`config.mk`:
```
export PLATFORM = ihp-sg13g2
export DESIGN_NAME = multibank_read_return
export DESIGN_NICKNAME = d
export VERILOG_FILES = /design/src/rtl/multibank_pkg.sv /design/src/rtl/multibank_resp_fifo.sv /design/src/rtl/multibank_read_return.sv
export SDC_FILE = /design/constraint.sdc
export NUM_CORES = 1
export LEC_CHECK = 0
export CAP_MARGIN = 20
export CELL_PAD_IN_SITES_DETAIL_PLACEMENT = 1
export CELL_PAD_IN_SITES_GLOBAL_PLACEMENT = 1
export CORE_MARGIN = 20
export CORE_UTILIZATION = 50
export CTS_CLUSTER_DIAMETER = 40
export DETAILED_ROUTE_END_ITERATION = 8
export DONT_BUFFER_PORTS = 1
export GPL_TIMING_DRIVEN = 0
export PLACE_DENSITY = 0.82
export SYNTH_ARGS = -nofsm -noshare
export SYNTH_HDL_FRONTEND = slang
export SYNTH_HIERARCHICAL = 1
export SYNTH_SLANG_ARGS = --single-unit
```
`constraint.sdc`:
```
create_clock -name i_clk -period 2.49 [get_ports i_clk]
set_input_delay 0.498 -clock i_clk [delete_from_list [all_inputs] [get_ports i_clk]]
set_output_delay 0.498 -clock i_clk [all_outputs]
set_load 0.02 [all_outputs]
```
`src/rtl/multibank_pkg.sv`:
```
// Shared types for the 4-bank read-return path: bank select and the
// in-flight read tag that travels down the latency pipeline.
package multibank_pkg;

  localparam int NUM_BANKS      = 4;
  localparam int BANK_SEL_WIDTH = 2;

  typedef logic [BANK_SEL_WIDTH-1:0] bank_sel_t;

  typedef struct packed {
    logic      valid;
    bank_sel_t sel;
  } tag_t;

endpackage

```
`src/rtl/multibank_resp_fifo.sv`:
```
// Show-ahead response FIFO: the head entry is visible on o_rdata whenever
// the FIFO is non-empty and reads as zero when empty.
module multibank_resp_fifo #(
  parameter int DATA_WIDTH = 8,
  parameter int DEPTH      = 4
) (
  input  logic                       i_clk,
  input  logic                       i_rst,
  input  logic                       i_push,
  input  logic [DATA_WIDTH-1:0]      i_wdata,
  input  logic                       i_pop,
  output logic [DATA_WIDTH-1:0]      o_rdata,
  output logic                       o_full,
  output logic                       o_empty,
  output logic [$clog2(DEPTH):0]     o_count
);

  localparam int PW = $clog2(DEPTH);
  localparam int CW = PW + 1;
  localparam logic [PW-1:0] PTR_ONE = 1;
  localparam logic [CW-1:0] CNT_ONE = 1;
  localparam logic [CW-1:0] CNT_MAX = CW'(DEPTH);

  logic [DATA_WIDTH-1:0] mem_q [DEPTH];
  logic [PW-1:0]         wr_ptr_q, wr_ptr_d;
  logic [PW-1:0]         rd_ptr_q, rd_ptr_d;
  logic [CW-1:0]         count_q, count_d;
  logic                  push_ok, pop_ok;

  assign o_full  = (count_q == CNT_MAX);
  assign o_empty = (count_q == '0);
  assign o_count = count_q;
  assign o_rdata = o_empty ? '0 : mem_q[rd_ptr_q];

  // Guards keep pointers coherent even if a caller misbehaves.
  assign push_ok = i_push && !o_full;
  assign pop_ok  = i_pop && !o_empty;

  always_comb begin
    wr_ptr_d = wr_ptr_q;
    rd_ptr_d = rd_ptr_q;
    count_d  = count_q;
    if (push_ok) wr_ptr_d = wr_ptr_q + PTR_ONE;
    if (pop_ok)  rd_ptr_d = rd_ptr_q + PTR_ONE;
    case ({push_ok, pop_ok})
      2'b10:   count_d = count_q + CNT_ONE;
      2'b01:   count_d = count_q - CNT_ONE;
      default: count_d = count_q;
    endcase
  end

  always_ff @(posedge i_clk or posedge i_rst) begin
    if (i_rst) begin
      wr_ptr_q <= '0;
      rd_ptr_q <= '0;
      count_q  <= '0;
    end else begin
      wr_ptr_q <= wr_ptr_d;
      rd_ptr_q <= rd_ptr_d;
      count_q  <= count_d;
    end
  end

  always_ff @(posedge i_clk) begin
    if (push_ok) mem_q[wr_ptr_q] <= i_wdata;
  end

endmodule

```
`src/rtl/multibank_read_return.sv`:
```
// Delays each issued read's bank select by the bank latency, captures the
// returning bank word into the response FIFO, and throttles issue by credits.
module multibank_read_return
  import multibank_pkg::*;
#(
  parameter int DATA_WIDTH = 8,
  parameter int ADDR_WIDTH = 4,
  parameter int RD_LATENCY = 1,
  parameter int DEPTH      = 4
) (
  input  logic                    i_clk,
  input  logic                    i_rst,
  input  logic                    i_rd_en,
  input  logic [1:0]              i_sel,
  output logic                    o_rd_ready,
  input  logic [DATA_WIDTH-1:0]   i_bank_rdata0,
  input  logic [DATA_WIDTH-1:0]   i_bank_rdata1,
  input  logic [DATA_WIDTH-1:0]   i_bank_rdata2,
  input  logic [DATA_WIDTH-1:0]   i_bank_rdata3,
  output logic                    o_rvalid,
  output logic [DATA_WIDTH-1:0]   o_rdata,
  input  logic                    i_rready,
  output logic [$clog2(DEPTH):0]  o_count
);

  localparam int CW = $clog2(DEPTH) + 1;
  localparam logic [CW-1:0] CRD_ONE = 1;
  localparam logic [CW-1:0] CRD_MAX = CW'(DEPTH);

  if (RD_LATENCY < 1 || RD_LATENCY > 4) begin : g_bad_latency
    $error("multibank_read_return: RD_LATENCY must be 1..4");
  end
  if (ADDR_WIDTH < BANK_SEL_WIDTH) begin : g_bad_addr
    $error("multibank_read_return: ADDR_WIDTH too small for bank select");
  end

  logic [DATA_WIDTH-1:0] bank_rdata [NUM_BANKS];
  tag_t                  tag_q [RD_LATENCY];
  tag_t                  tag_d [RD_LATENCY];
  tag_t                  tag_last;
  logic [CW-1:0]         credits_q, credits_d;
  logic                  accept, pop, push;
  logic                  fifo_full, fifo_empty;

  assign bank_rdata[0] = i_bank_rdata0;
  assign bank_rdata[1] = i_bank_rdata1;
  assign bank_rdata[2] = i_bank_rdata2;
  assign bank_rdata[3] = i_bank_rdata3;

  // Ready comes only from the credit register so it never depends on i_rready.
  assign o_rd_ready = (credits_q < CRD_MAX);
  assign accept     = i_rd_en && o_rd_ready;
  assign o_rvalid   = !fifo_empty;
  assign pop        = o_rvalid && i_rready;

  for (genvar gi = 0; gi < RD_LATENCY; gi++) begin : g_tag
    if (gi == 0) begin : g_head
      assign tag_d[gi] = accept ? tag_t'{valid: 1'b1, sel: bank_sel_t'(i_sel)} : tag_t'('0);
    end else begin : g_shift
      assign tag_d[gi] = tag_q[gi-1];
    end
  end

  always_ff @(posedge i_clk or posedge i_rst) begin
    if (i_rst) begin
      for (int i = 0; i < RD_LATENCY; i++) tag_q[i] <= '0;
    end else begin
      for (int i = 0; i < RD_LATENCY; i++) tag_q[i] <= tag_d[i];
    end
  end

  assign tag_last = tag_q[RD_LATENCY-1];
  assign push     = tag_last.valid;

  always_comb begin
    credits_d = credits_q;
    case ({accept, pop})
      2'b10:   credits_d = credits_q + CRD_ONE;
      2'b01:   credits_d = credits_q - CRD_ONE;
      default: credits_d = credits_q;
    endcase
  end

  always_ff @(posedge i_clk or posedge i_rst) begin
    if (i_rst) credits_q <= '0;
    else       credits_q <= credits_d;
  end

  multibank_resp_fifo #(
    .DATA_WIDTH (DATA_WIDTH),
    .DEPTH      (DEPTH)
  ) u_fifo (
    .i_clk   (i_clk),
    .i_rst   (i_rst),
    .i_push  (push),
    .i_wdata (bank_rdata[tag_last.sel]),
    .i_pop   (pop),
    .o_rdata (o_rdata),
    .o_full  (fifo_full),
    .o_empty (fifo_empty),
    .o_count (o_count)
  );

endmodule

```
==> results of run 1 <==
per-stage QoR:
stage / hold slack, ns / worst slack (ns) / utilization (%) / total power [mW]
2_1_floorplan: 0.285 / 1.07 / - / 1.63
3_3_place_gp: 0.302 / 0.793 / 56.2 / 1.69
3_5_place_dp: 0.313 / 0.345 / 56.7 / 1.75
4_1_cts: 0.328 / 0.322 / 58.6 / 2.04
5_1_grt: 0.324 / 0.131 / 58.6 / 2.11
6_report: 0.326 / 0.350 / 58.6 / 2.03
cell usage after synthesis, types with 2 or more instances:
| master | instances | area (um2) |
|---|---|---|
| nand2_1 | 4 | 29.0 |
| mux4_1 | 16 | 610 |
| dfrbpq_1 | 45 | 2200 |
| nor3_1 | 4 | 36.3 |
| nor2_1 | 2 | 14.5 |
| buf_2 | 4 | 36.3 |
| nor2b_1 | 11 | 99.8 |
| a221oi_1 | 2 | 29.0 |
| a21oi_1 | 5 | 45.4 |
| nand4_1 | 2 | 21.8 |
| inv_1 | 7 | 38.1 |
| and2_1 | 4 | 36.3 |
| buf_1 | 4 | 29.0 |
| or4_1 | 2 | 29.0 |
| xnor2_1 | 5 | 72.6 |
| nand3_1 | 2 | 18.1 |
| nand2b_1 | 2 | 18.1 |
| o21ai_1 | 3 | 27.2 |
| mux2_1 | 33 | 599 |
| nand3b_1 | 2 | 25.4 |
critical path, stage by stage, from the launching register on:
cell      delay, ns
dfrbpq_1       0.26
buf_16         0.11
buf_1          0.14
nor3_1         0.14
buf_1          0.18
buf_1          0.23
nand2b_2       0.19
inv_4          0.05
buf_1          0.09
buf_1          0.15
nor2b_1        0.21
a21oi_1        0.13
nor3_1         0.13
metal layers:
| layer | global-route usage (%) | routed length (um) | vias to the layer above |
|---|---|---|---|
| Metal5 | 0 | 0 | - |
| Metal4 | 0 | 95 | 0 |
| Metal3 | 10.4 | 3580 | 16 |
| Metal2 | 17.1 | 4370 | 663 |
| Metal1 | - | - | 755 |
path summary, 6_finish.rpt:
kind | from | end | slack [ns] | cells after the start
worst min register to register | u_fifo/mem_q[3][0]$_DFFE_PP_ | u_fifo/mem_q[3][0]$_DFFE_PP_ | 0.33 | 1
min in group asynchronous | i_rst | push$_DFF_PP0_ | 0.52 | 1
max in group asynchronous | i_rst | u_fifo/wr_ptr_q[1]$_DFFE_PP0P_ | 1.88 | 1
worst min-delay path | u_fifo/mem_q[3][0]$_DFFE_PP_ | u_fifo/mem_q[3][0]$_DFFE_PP_ | 0.33 | 1
worst max-delay path | u_fifo/o_count[0]$_DFFE_PP0P_ | u_fifo/o_count[2]$_DFFE_PP0P_ | 0.35 | 12
worst max register to register | u_fifo/o_count[0]$_DFFE_PP0P_ | u_fifo/o_count[2]$_DFFE_PP0P_ | 0.35 | 12
layout by cell type (no fill, tap or decap), types with 2 or more instances in the layout:
| cell | n |
|---|---|
| nand3_1 | 2 |
| inv_1 | 10 |
| nor3_1 | 4 |
| nor2_1 | 2 |
| tiehi | 32 |
| buf_1 | 10 |
| nand4_1 | 2 |
| nand3b_1 | 2 |
| o21ai_1 | 3 |
| a221oi_1 | 2 |
| xnor2_1 | 5 |
| buf_4 | 10 |
| nand2_1 | 4 |
| and2_1 | 4 |
| mux2_1 | 33 |
| or4_1 | 2 |
| nor2b_1 | 11 |
| buf_2 | 4 |
| dfrbpq_1 | 45 |
| mux4_1 | 16 |
| nand2b_1 | 2 |
| a21oi_1 | 5 |
sequential cells by signal (all words and copies together), names as in the netlist:
signal / cells
u_fifo/rd_ptr_q: 2
tag_last: 2
push: 1
credits_q: 3
u_fifo/mem_q: 32
u_fifo/wr_ptr_q: 2
u_fifo/o_count: 3
power by group:
group          switching (mW)  internal [mW]
Sequential             0.0721           1.16
Clock                   0.160          0.136
Combinational           0.203          0.298
Total                   0.435           1.59
cells by family after synthesis:
| logic type | share of synthesized area (%) |
|---|---|
| DFF | 51.5 |
| buffers and inverters | 5.05 |
| other | 0.170 |
| and+or+nand+nor | 10.3 |
| xor gates and xnor gates | 2.04 |
| AOI/OAI and AO/OA | 2.67 |
| muxes | 28.2 |
final cells by class:
type	instances	area share [%]
Sequential cell	45	47.0
Clock buffer	9	2.78
Clock inverter	3	0.348
Tie cell	32	4.95
Inverter	9	1.43
Multi-Input combinational cell	109	39.4
Timing Repair Buffer	6	0.928
Buffer	11	3.17
==> qor.csv, run 1 <==
stage,metric,value,unit
detailed_routing,initial drt markers,43,
cts,CTS H-tree depth,3,
sta,pins over their fanout limit,0,
floorplan,num rows,23,
setup_path,"Req. time, crit path",2.59,ns
power_and_ir_drop,Power Density,432,nW/um2
layout,nets@finish,261,
global_routing,largest net degree at the start of global routing,10,
floorplan,Vert. Die Dim,133,um
place,DP Area,4550,um2
sta,period utilisation layout,85.9,%
layout,Multi-input gate area,1850,um2
sta,RSZ-0062 raised after global routing,no,
place,placed insts,212,
floorplan,# IOs,51,
setup_path,Worst Path Arrival,2.24,ns
detailed_routing,"antenna viol nets, final",0,
sta,Slew Limit Headroom,74.1,%
detailed_routing,final wirelength,8050,um
place,GPL Wtd Cong,0.529,
synthesis,"flops & latches, synth",45,
cts,Post-CTS Setup Inserts,0,
sta,fmax,467,MHz
layout,share of cells above drive strength 1,10.7,%
synthesis,cell count after synthesis,175,
cts,worst-case clock buffer depth,2,
cts,Hold Buf Count CTS,0,
setup_path,crit end category,register,
power_and_ir_drop,Leakage,213,nW
floorplan,Initial Utilization,53.4,%
layout,design area,4690,um2
global_routing,grt total ovfl,0,
sta,final setup fails,0,
detailed_routing,drt via density,6.40,
place,IO buf count,0,
synthesis,Syn Area/Cell,24.4,um2
floorplan,die area,17600,um2
cts,"Clk Latency, worst-skew pair",0.23,ns
synthesis,synth warn,4,
floorplan,die width,133,um
layout,Finished Layout Cells,224,
detailed_routing,DR pass1 iterations,4,
setup_path,crit path kind,reg -> reg,
cts,CTS sink cnt,45,
cts,CTS-repair resized insts,0,
setup_path,Worst Setup Start Kind,register,
floorplan,Core ar.,8010,um2
outcome,outcome,completed,
cts,cts bufs inserted,9,
sta,final hold violation count,0,
cts,clk root buf,buf_4,
power_and_ir_drop,Worst VDD drop,0.00229,V
job,max-cap viol count,0,
place,HPWL Detailed,6290,um
global_routing,antenna violations before repair,0,
detailed_routing,Vias,1434,
global_routing,gr usage total,6.67,%
synthesis,"Top FF cell, synth",dfrbpq_1,
global_routing,number of global-route vias before repair,1641,
cts,Worst-path clk slew,0.05,ns
synthesis,Post-Synthesis Cell Area,4280,um2
sta,Final min period,2.14,ns
floorplan,tapcells inserted,0,
layout,Diodes inserted,0,
sta,setup tns final,0,ns
detailed_routing,Residual DRC,0,
cts,CTS tree,built,
layout,area growth from synthesis to layout,9.71,%
layout,Reg area,2200,um2
synthesis,register area share after synthesis,51.5,%
sta,Slew Limit Fails,0,
layout,Filler cells,464,
sta,actual slew at the worst max-slew pin,0.650,ns
hold_path,Worst Hold Class,reg -> reg,
sta,Fin Clk Skew,0.00277,ns
synthesis,post-synthesis cell type count,36,
global_routing,first-pass GRT wire length,12300,um
detailed_routing,mean routed wirelength per cell,35.9,um
setup_path,worst-path fanout max,8,
(Power assumes the default switching activity.)
==> inputs of run 2 (changes only) <==
--- a/config.mk
+++ b/config.mk
@@ -5,6 +5,7 @@
 export SDC_FILE = /design/constraint.sdc
 export NUM_CORES = 1
 export LEC_CHECK = 0
+export ABC_AREA = 1
 export CAP_MARGIN = 20
 export CELL_PAD_IN_SITES_DETAIL_PLACEMENT = 1
 export CELL_PAD_IN_SITES_GLOBAL_PLACEMENT = 1
@@ -14,7 +15,7 @@
 export DETAILED_ROUTE_END_ITERATION = 8
 export DONT_BUFFER_PORTS = 1
 export GPL_TIMING_DRIVEN = 0
-export PLACE_DENSITY = 0.82
+export PLACE_DENSITY = 0.87
 export SYNTH_ARGS = -nofsm -noshare
 export SYNTH_HDL_FRONTEND = slang
 export SYNTH_HIERARCHICAL = 1
==> run 2 against run 1 <==
Synthesized cell count increased by 71%. Final area increased by 5.7%. Worst hold slack got worse by 0.040 ns. First-iteration DRC count increased by 93%. Critical endpoint is now o_rdata[4]. Register-to-register slack improved by 0.58 ns. Clock power about the same. Largest power group unchanged. Worst setup slack improved by 0.041 ns.
==> qor.csv, run 2 <==
stage,metric,value,unit
outcome,outcome,completed,
floorplan,num rows,24,
sta,actual slew at the worst max-slew pin,0.261,ns
synthesis,Syn Area/Cell,15.0,um2
layout,Filler cells,609,
global_routing,Metal3 GRT Util,11.3,%
cts,CTS-repair resized insts,0,
cts,cts bufs inserted,9,
setup_path,Worst Path Arrival,1.60,ns
detailed_routing,Residual DRC,0,
global_routing,first-pass GRT wire length,14300,um
detailed_routing,Vias,2107,
cts,Hold Buf Count CTS,0,
layout,Multi-input gate area,1830,um2
synthesis,synth warn,4,
sta,Final min period,2.10,ns
sta,Slew Limit Fails,0,
place,HPWL Detailed,7410,um
setup_path,crit path kind,reg -> out,
setup_path,crit end category,primary output,
sta,RSZ-0062 raised after global routing,no,
sta,final setup fails,0,
synthesis,Post-Synthesis Cell Area,4500,um2
floorplan,Core ar.,8580,um2
hold_path,Worst Hold Class,reg -> reg,
global_routing,largest net degree at the start of global routing,9,
detailed_routing,final wirelength,9100,um
layout,Finished Layout Cells,355,
floorplan,tapcells inserted,0,
layout,"commonest cells after routing, fill and taps aside","nand2_1 (64), dfrbpq_1 (45), o21ai_1 (40)",
layout,most flop-heavy register,u_fifo/mem_q,
setup_path,"Req. time, crit path",1.99,ns
sta,pins over their fanout limit,0,
sta,worst setup margin,0.391,ns
power_and_ir_drop,Leakage,214,nW
place,IO buf count,0,
synthesis,cell count after synthesis,300,
sta,final hold violation count,0,
power_and_ir_drop,Power Density,589,nW/um2
place,DP Area,4810,um2
layout,max reg flops,32,
layout,nets@finish,392,
cts,Post-CTS Setup Inserts,0,
power_and_ir_drop,Worst VDD drop,0.00503,V
floorplan,Initial Utilization,52.5,%
layout,design area,4960,um2
global_routing,grt total ovfl,0,
layout,share of cells above drive strength 1,11.0,%
floorplan,die width,135,um
detailed_routing,initial drt markers,83,
global_routing,GRT Max-Usage Layer,Metal2,
sta,Slew Limit Headroom,89.6,%
global_routing,gr usage total,7.30,%
cts,worst-case clock buffer depth,2,
cts,CTS sink cnt,45,
floorplan,die area,18200,um2
layout,area growth from synthesis to layout,10.2,%
cts,CTS tree,built,
place,GPL Wtd Cong,0.587,
layout,"commonest non-fill, non-tap cell in the layout",nand2_1,
job,max-cap viol count,0,
setup_path,worst-path fanout max,8,
global_routing,GR Util Metal2,18.8,%
place,pre-CTS WS,0.638,ns
cts,clk root buf,buf_4,
detailed_routing,DR pass1 iterations,4,
global_routing,GRT Metal4 Usage,0,%
global_routing,number of global-route vias before repair,2219,
setup_path,Worst Setup Start Kind,register,
detailed_routing,"antenna viol nets, final",0,
layout,Reg area,2200,um2
sta,period utilisation layout,84.3,%
floorplan,Vert. Die Dim,135,um
detailed_routing,drt via density,5.94,
global_routing,antenna violations before repair,0,
sta,setup tns final,0,ns
layout,Diodes inserted,0,
cts,"Clk Latency, worst-skew pair",0.23,ns
place,placed insts,343,
sta,Fin Clk Skew,0.00447,ns
cts,CTS H-tree depth,3,
sta,fmax,477,MHz
cts,Worst-path clk slew,0.05,ns
floorplan,# IOs,51,
detailed_routing,mean routed wirelength per cell,25.6,um
## run 2: cell types whose count changed in the layout (fill, tap and decap cells not counted), moves of 17 or more
cell and change:
o21ai_1 +37, nand2_1 +60, a21oi_1 +31, inv_1 +20
nand2b_1 +17, mux2_1 -33
## run 2: power breakdown
group | total, mW | switching [mW] | internal [mW]
clock | 0.298 | 0.162 | 0.136
combinational | 1.02 | 0.650 | 0.373
sequential | 1.60 | 0.141 | 1.46
total | 2.92 | 0.953 | 1.97
## run 2: cell type report
cell class | count | share of cell area, %
repair buffers | 12 | 1.76
clock buffers | 9 | 2.63
multi-input cells | 207 | 36.9
plain buffers | 14 | 5.01
tie cells | 32 | 4.68
flip-flops and latches | 45 | 44.4
clock inverters | 3 | 0.329
inverters | 33 | 4.21
## run 2: worst paths after layout
kind / startpoint / end / slack, ns / cells after the start
hold / removal: u_fifo/wr_ptr_q[0]$_DFFE_PP0P_ / u_fifo/wr_ptr_q[0]$_DFFE_PP0P_ / 0.29 / 1
setup / recovery: u_fifo/rd_ptr_q[0]$_DFFE_PP0P_ / o_rdata[4] / 0.39 / 8
min in group asynchronous: i_rst / push$_DFF_PP0_ / 0.53 / 1
setup reg to reg: u_fifo/o_count[0]$_DFFE_PP0P_ / u_fifo/o_count[2]$_DFFE_PP0P_ / 0.93 / 11
hold reg to reg: u_fifo/wr_ptr_q[0]$_DFFE_PP0P_ / u_fifo/wr_ptr_q[0]$_DFFE_PP0P_ / 0.29 / 1
max in group asynchronous: i_rst / u_fifo/rd_ptr_q[1]$_DFFE_PP0P_ / 1.90 / 1
## run 2: routing by layer
layer | wire length [um] | share of wire (%)
Metal2 | 4740 | 52
Metal5 | 0 | 0
Metal3 | 4140 | 45
Metal4 | 223 | 2.5
## run 2: worst max-delay path: stages (launching register included)
cell	delay [ns]
dfrbpq_1	0.18
buf_4	0.09
buf_1	0.18
inv_1	0.18
buf_2	0.14
buf_1	0.17
nand2b_1	0.08
nand3_1	0.10
a21oi_1	0.25
## run 2: metrics by stage
stage	hold WS, ns	utilization [%]	power, mW
6_report	0.287	57.8	2.92
5_1_grt	0.304	57.8	3.10
4_1_cts	0.290	57.8	2.94
3_5_place_dp	0.277	56.1	2.63
3_3_place_gp	0.270	55.1	2.55
2_1_floorplan	0.260	-	2.35
==> inputs of run 3 (changes only) <==
--- a/config.mk
+++ b/config.mk
@@ -10,12 +10,12 @@
 export CELL_PAD_IN_SITES_DETAIL_PLACEMENT = 1
 export CELL_PAD_IN_SITES_GLOBAL_PLACEMENT = 1
 export CORE_MARGIN = 20
-export CORE_UTILIZATION = 50
+export CORE_UTILIZATION = 44
 export CTS_CLUSTER_DIAMETER = 40
 export DETAILED_ROUTE_END_ITERATION = 8
 export DONT_BUFFER_PORTS = 1
 export GPL_TIMING_DRIVEN = 0
-export PLACE_DENSITY = 0.87
+export PLACE_DENSITY = 0.81
 export SYNTH_ARGS = -nofsm -noshare
 export SYNTH_HDL_FRONTEND = slang
 export SYNTH_HIERARCHICAL = 1
==> constraint.sdc (replaced) <==
create_clock -name i_clk -period 1.7 [get_ports i_clk]
set_input_delay 0.34 -clock i_clk [delete_from_list [all_inputs] [get_ports i_clk]]
set_output_delay 0.34 -clock i_clk [all_outputs]
set_load 0.02 [all_outputs]
==> run 3 against run 2 <==
Worst setup slack got worse by 0.29 ns. Via count fell by 2.2%. Combinational power up 52%. Core utilization is 7.3 points lower. Critical path type unchanged.
==> qor.csv, run 3 (synthesis results as in run 2) <==
stage,metric,value,unit
detailed_routing,Residual DRC,0,
layout,most flop-heavy register,u_fifo/mem_q,
detailed_routing,mean routed wirelength per cell,25.8,um
outcome,outcome,completed,
cts,"Clk Latency, worst-skew pair",0.23,ns
layout,Finished Layout Cells,355,
sta,Slew Limit Headroom,89.9,%
floorplan,Vert. Die Dim,141,um
floorplan,die area,19900,um2
place,HPWL Detailed,7420,um
layout,Post-Route Utilization,50.5,%
place,pre-CTS WS,0.0201,ns
detailed_routing,final wirelength,9140,um
cts,Worst-path clk slew,0.05,ns
setup_path,Worst R2R End,u_fifo/o_count[2]$_DFFE_PP0P_,
power_and_ir_drop,Clock power frac,10.1,%
floorplan,die width,141,um
sta,worst setup margin,0.0985,ns
cts,worst-case clock buffer depth,2,
layout,design area,5010,um2
power_and_ir_drop,Leakage,295,nW
detailed_routing,Vias,2060,
layout,nets@finish,392,
setup_path,worst-path fanout max,8,
power_and_ir_drop,P_sw,1.42,mW
detailed_routing,WL Metal4,152,um
layout,"commonest non-fill, non-tap cell in the layout",nand2_1,
global_routing,largest net degree at the start of global routing,9,
power_and_ir_drop,Reg power frac,54.2,%
global_routing,grt total ovfl,0,
floorplan,tapcells inserted,0,
sta,fmax,624,MHz
global_routing,number of global-route vias before repair,2259,
sta,actual slew at the worst max-slew pin,0.254,ns
sta,pins over their fanout limit,0,
global_routing,gr usage total,6.49,%
floorplan,Initial Utilization,45.4,%
setup_path,crit end category,primary output,
detailed_routing,DR pass1 iterations,4,
setup_path,Reg2Reg Setup Slack,0.22,ns
detailed_routing,drt via density,5.80,
job,max-cap viol count,0,
sta,Slew Limit Fails,0,
cts,CTS sink cnt,45,
power_and_ir_drop,internal power,2.92,mW
cts,CTS tree,built,
global_routing,antenna violations before repair,0,
place,GPL Wtd Cong,0.565,
floorplan,Core ar.,9910,um2
floorplan,num rows,26,
setup_path,FF-to-FF Start,u_fifo/o_count[2]$_DFFE_PP0P_,
detailed_routing,"antenna viol nets, final",0,
layout,share of cells above drive strength 1,14.1,%
setup_path,crit path kind,reg -> out,
sta,final hold violation count,0,
hold_path,Worst Hold Class,in -> reg,
layout,Diodes inserted,0,
power_and_ir_drop,combinational share of power,35.7,%
setup_path,Worst Setup Start Kind,register,
setup_path,timing endpoint of the critical path,o_rdata[5],
hold_path,hold depth,2,
power_and_ir_drop,Power Density,867,nW/um2
place,DP Area,4810,um2
sta,period utilisation layout,94.2,%
setup_path,crit path launch,u_fifo/rd_ptr_q[0]$_DFFE_PP0P_,
place,IO buf count,0,
setup_path,Worst Path Arrival,1.26,ns
sta,setup tns final,0,ns
sta,final setup fails,0,
detailed_routing,DRT Metal2 WL,4970,um
detailed_routing,DR WL Metal3,4020,um
cts,clk root buf,buf_4,
power_and_ir_drop,Worst VDD drop,0.00763,V
cts,cts bufs inserted,9,
sta,Final min period,1.60,ns
detailed_routing,initial drt markers,76,
setup_path,"Req. time, crit path",1.36,ns
floorplan,# IOs,51,
sta,Hold WS,0.194,ns
sta,Fin Clk Skew,0.00300,ns
power_and_ir_drop,switching share of power,32.6,%
cts,CTS H-tree depth,3,
sta,RSZ-0062 raised after global routing,no,
place,placed insts,343,
layout,Filler cells,702,
layout,"commonest cells after routing, fill and taps aside","nand2_1 (64), dfrbpq_1 (44), o21ai_1 (40)",
power_and_ir_drop,Tot Pwr,4.34,mW
setup_path,Reg2Reg Depth,11,
cts,Post-CTS Setup Inserts,0,
cts,Hold Buf Count CTS,0,
global_routing,first-pass GRT wire length,14100,um
layout,max reg flops,32,
layout,area growth from synthesis to layout,11.2,%
-- run 3: power groups by stage --
stage	logic, mW	registers [mW]	clock network [mW]
3_3_place_gp	1.40	2.35	0
5_1_grt	1.73	2.39	0.480
6_report	1.55	2.35	0.437
2_1_floorplan	1.14	2.31	0
3_5_place_dp	1.49	2.38	0
4_1_cts	1.56	2.36	0.447
-- run 3: metal layers --
| layer | part of all wire [%] | vias up | GRT usage (%) |
|---|---|---|---|
| Metal2 | 54 | 948 | 16.5 |
| Metal5 | 0 | - | 0 |
| Metal1 | - | 1087 | - |
| Metal3 | 44 | 25 | 10.2 |
| Metal4 | 1.7 | 0 | 0 |
-- run 3: worst min-delay path by stage --
stage | from | to
3_5_place_dp | u_fifo/mem_q[1][3]$_DFFE_PP_ | u_fifo/mem_q[1][3]$_DFFE_PP_
6_report | i_rd_en | push$_DFF_PP0_
4_1_cts | i_rd_en | push$_DFF_PP0_
3_3_place_gp | u_fifo/wr_ptr_q[0]$_DFFE_PP0P_ | u_fifo/wr_ptr_q[0]$_DFFE_PP0P_
2_1_floorplan | u_fifo/wr_ptr_q[0]$_DFFE_PP0P_ | u_fifo/wr_ptr_q[0]$_DFFE_PP0P_
5_1_grt | i_rd_en | push$_DFF_PP0_
-- run 3: critical path, stage by stage, from the launching register on --
cell and delay [ns]:
dfrbpq_1 0.18, buf_4 0.10, buf_4 0.12, inv_2 0.08, buf_2 0.11, buf_1 0.15
nand2b_1 0.07, nand3_1 0.09, a21oi_2 0.15
-- run 3: final cells by class --
class | count | area (um2) | area share (%)
plain buffers | 14 | 249 | 4.96
tie cells | 32 | 232 | 4.64
clock inverters | 3 | 16.3 | 0.326
repair buffers | 12 | 98.0 | 1.96
clock buffers | 9 | 131 | 2.61
inverters | 33 | 210 | 4.20
multi-input cells | 207 | 1870 | 37.2
flip-flops and latches | 45 | 2210 | 44.1
-- run 3: repair_timing --
item / 4_1_cts / 5_1_grt
resized for setup: 9 / 3
endpoints found under the hold margin: 0 / 0
setup endpoints to repair: 7 / 10
cloned: 0 / 0
pin swaps: 3 / 1
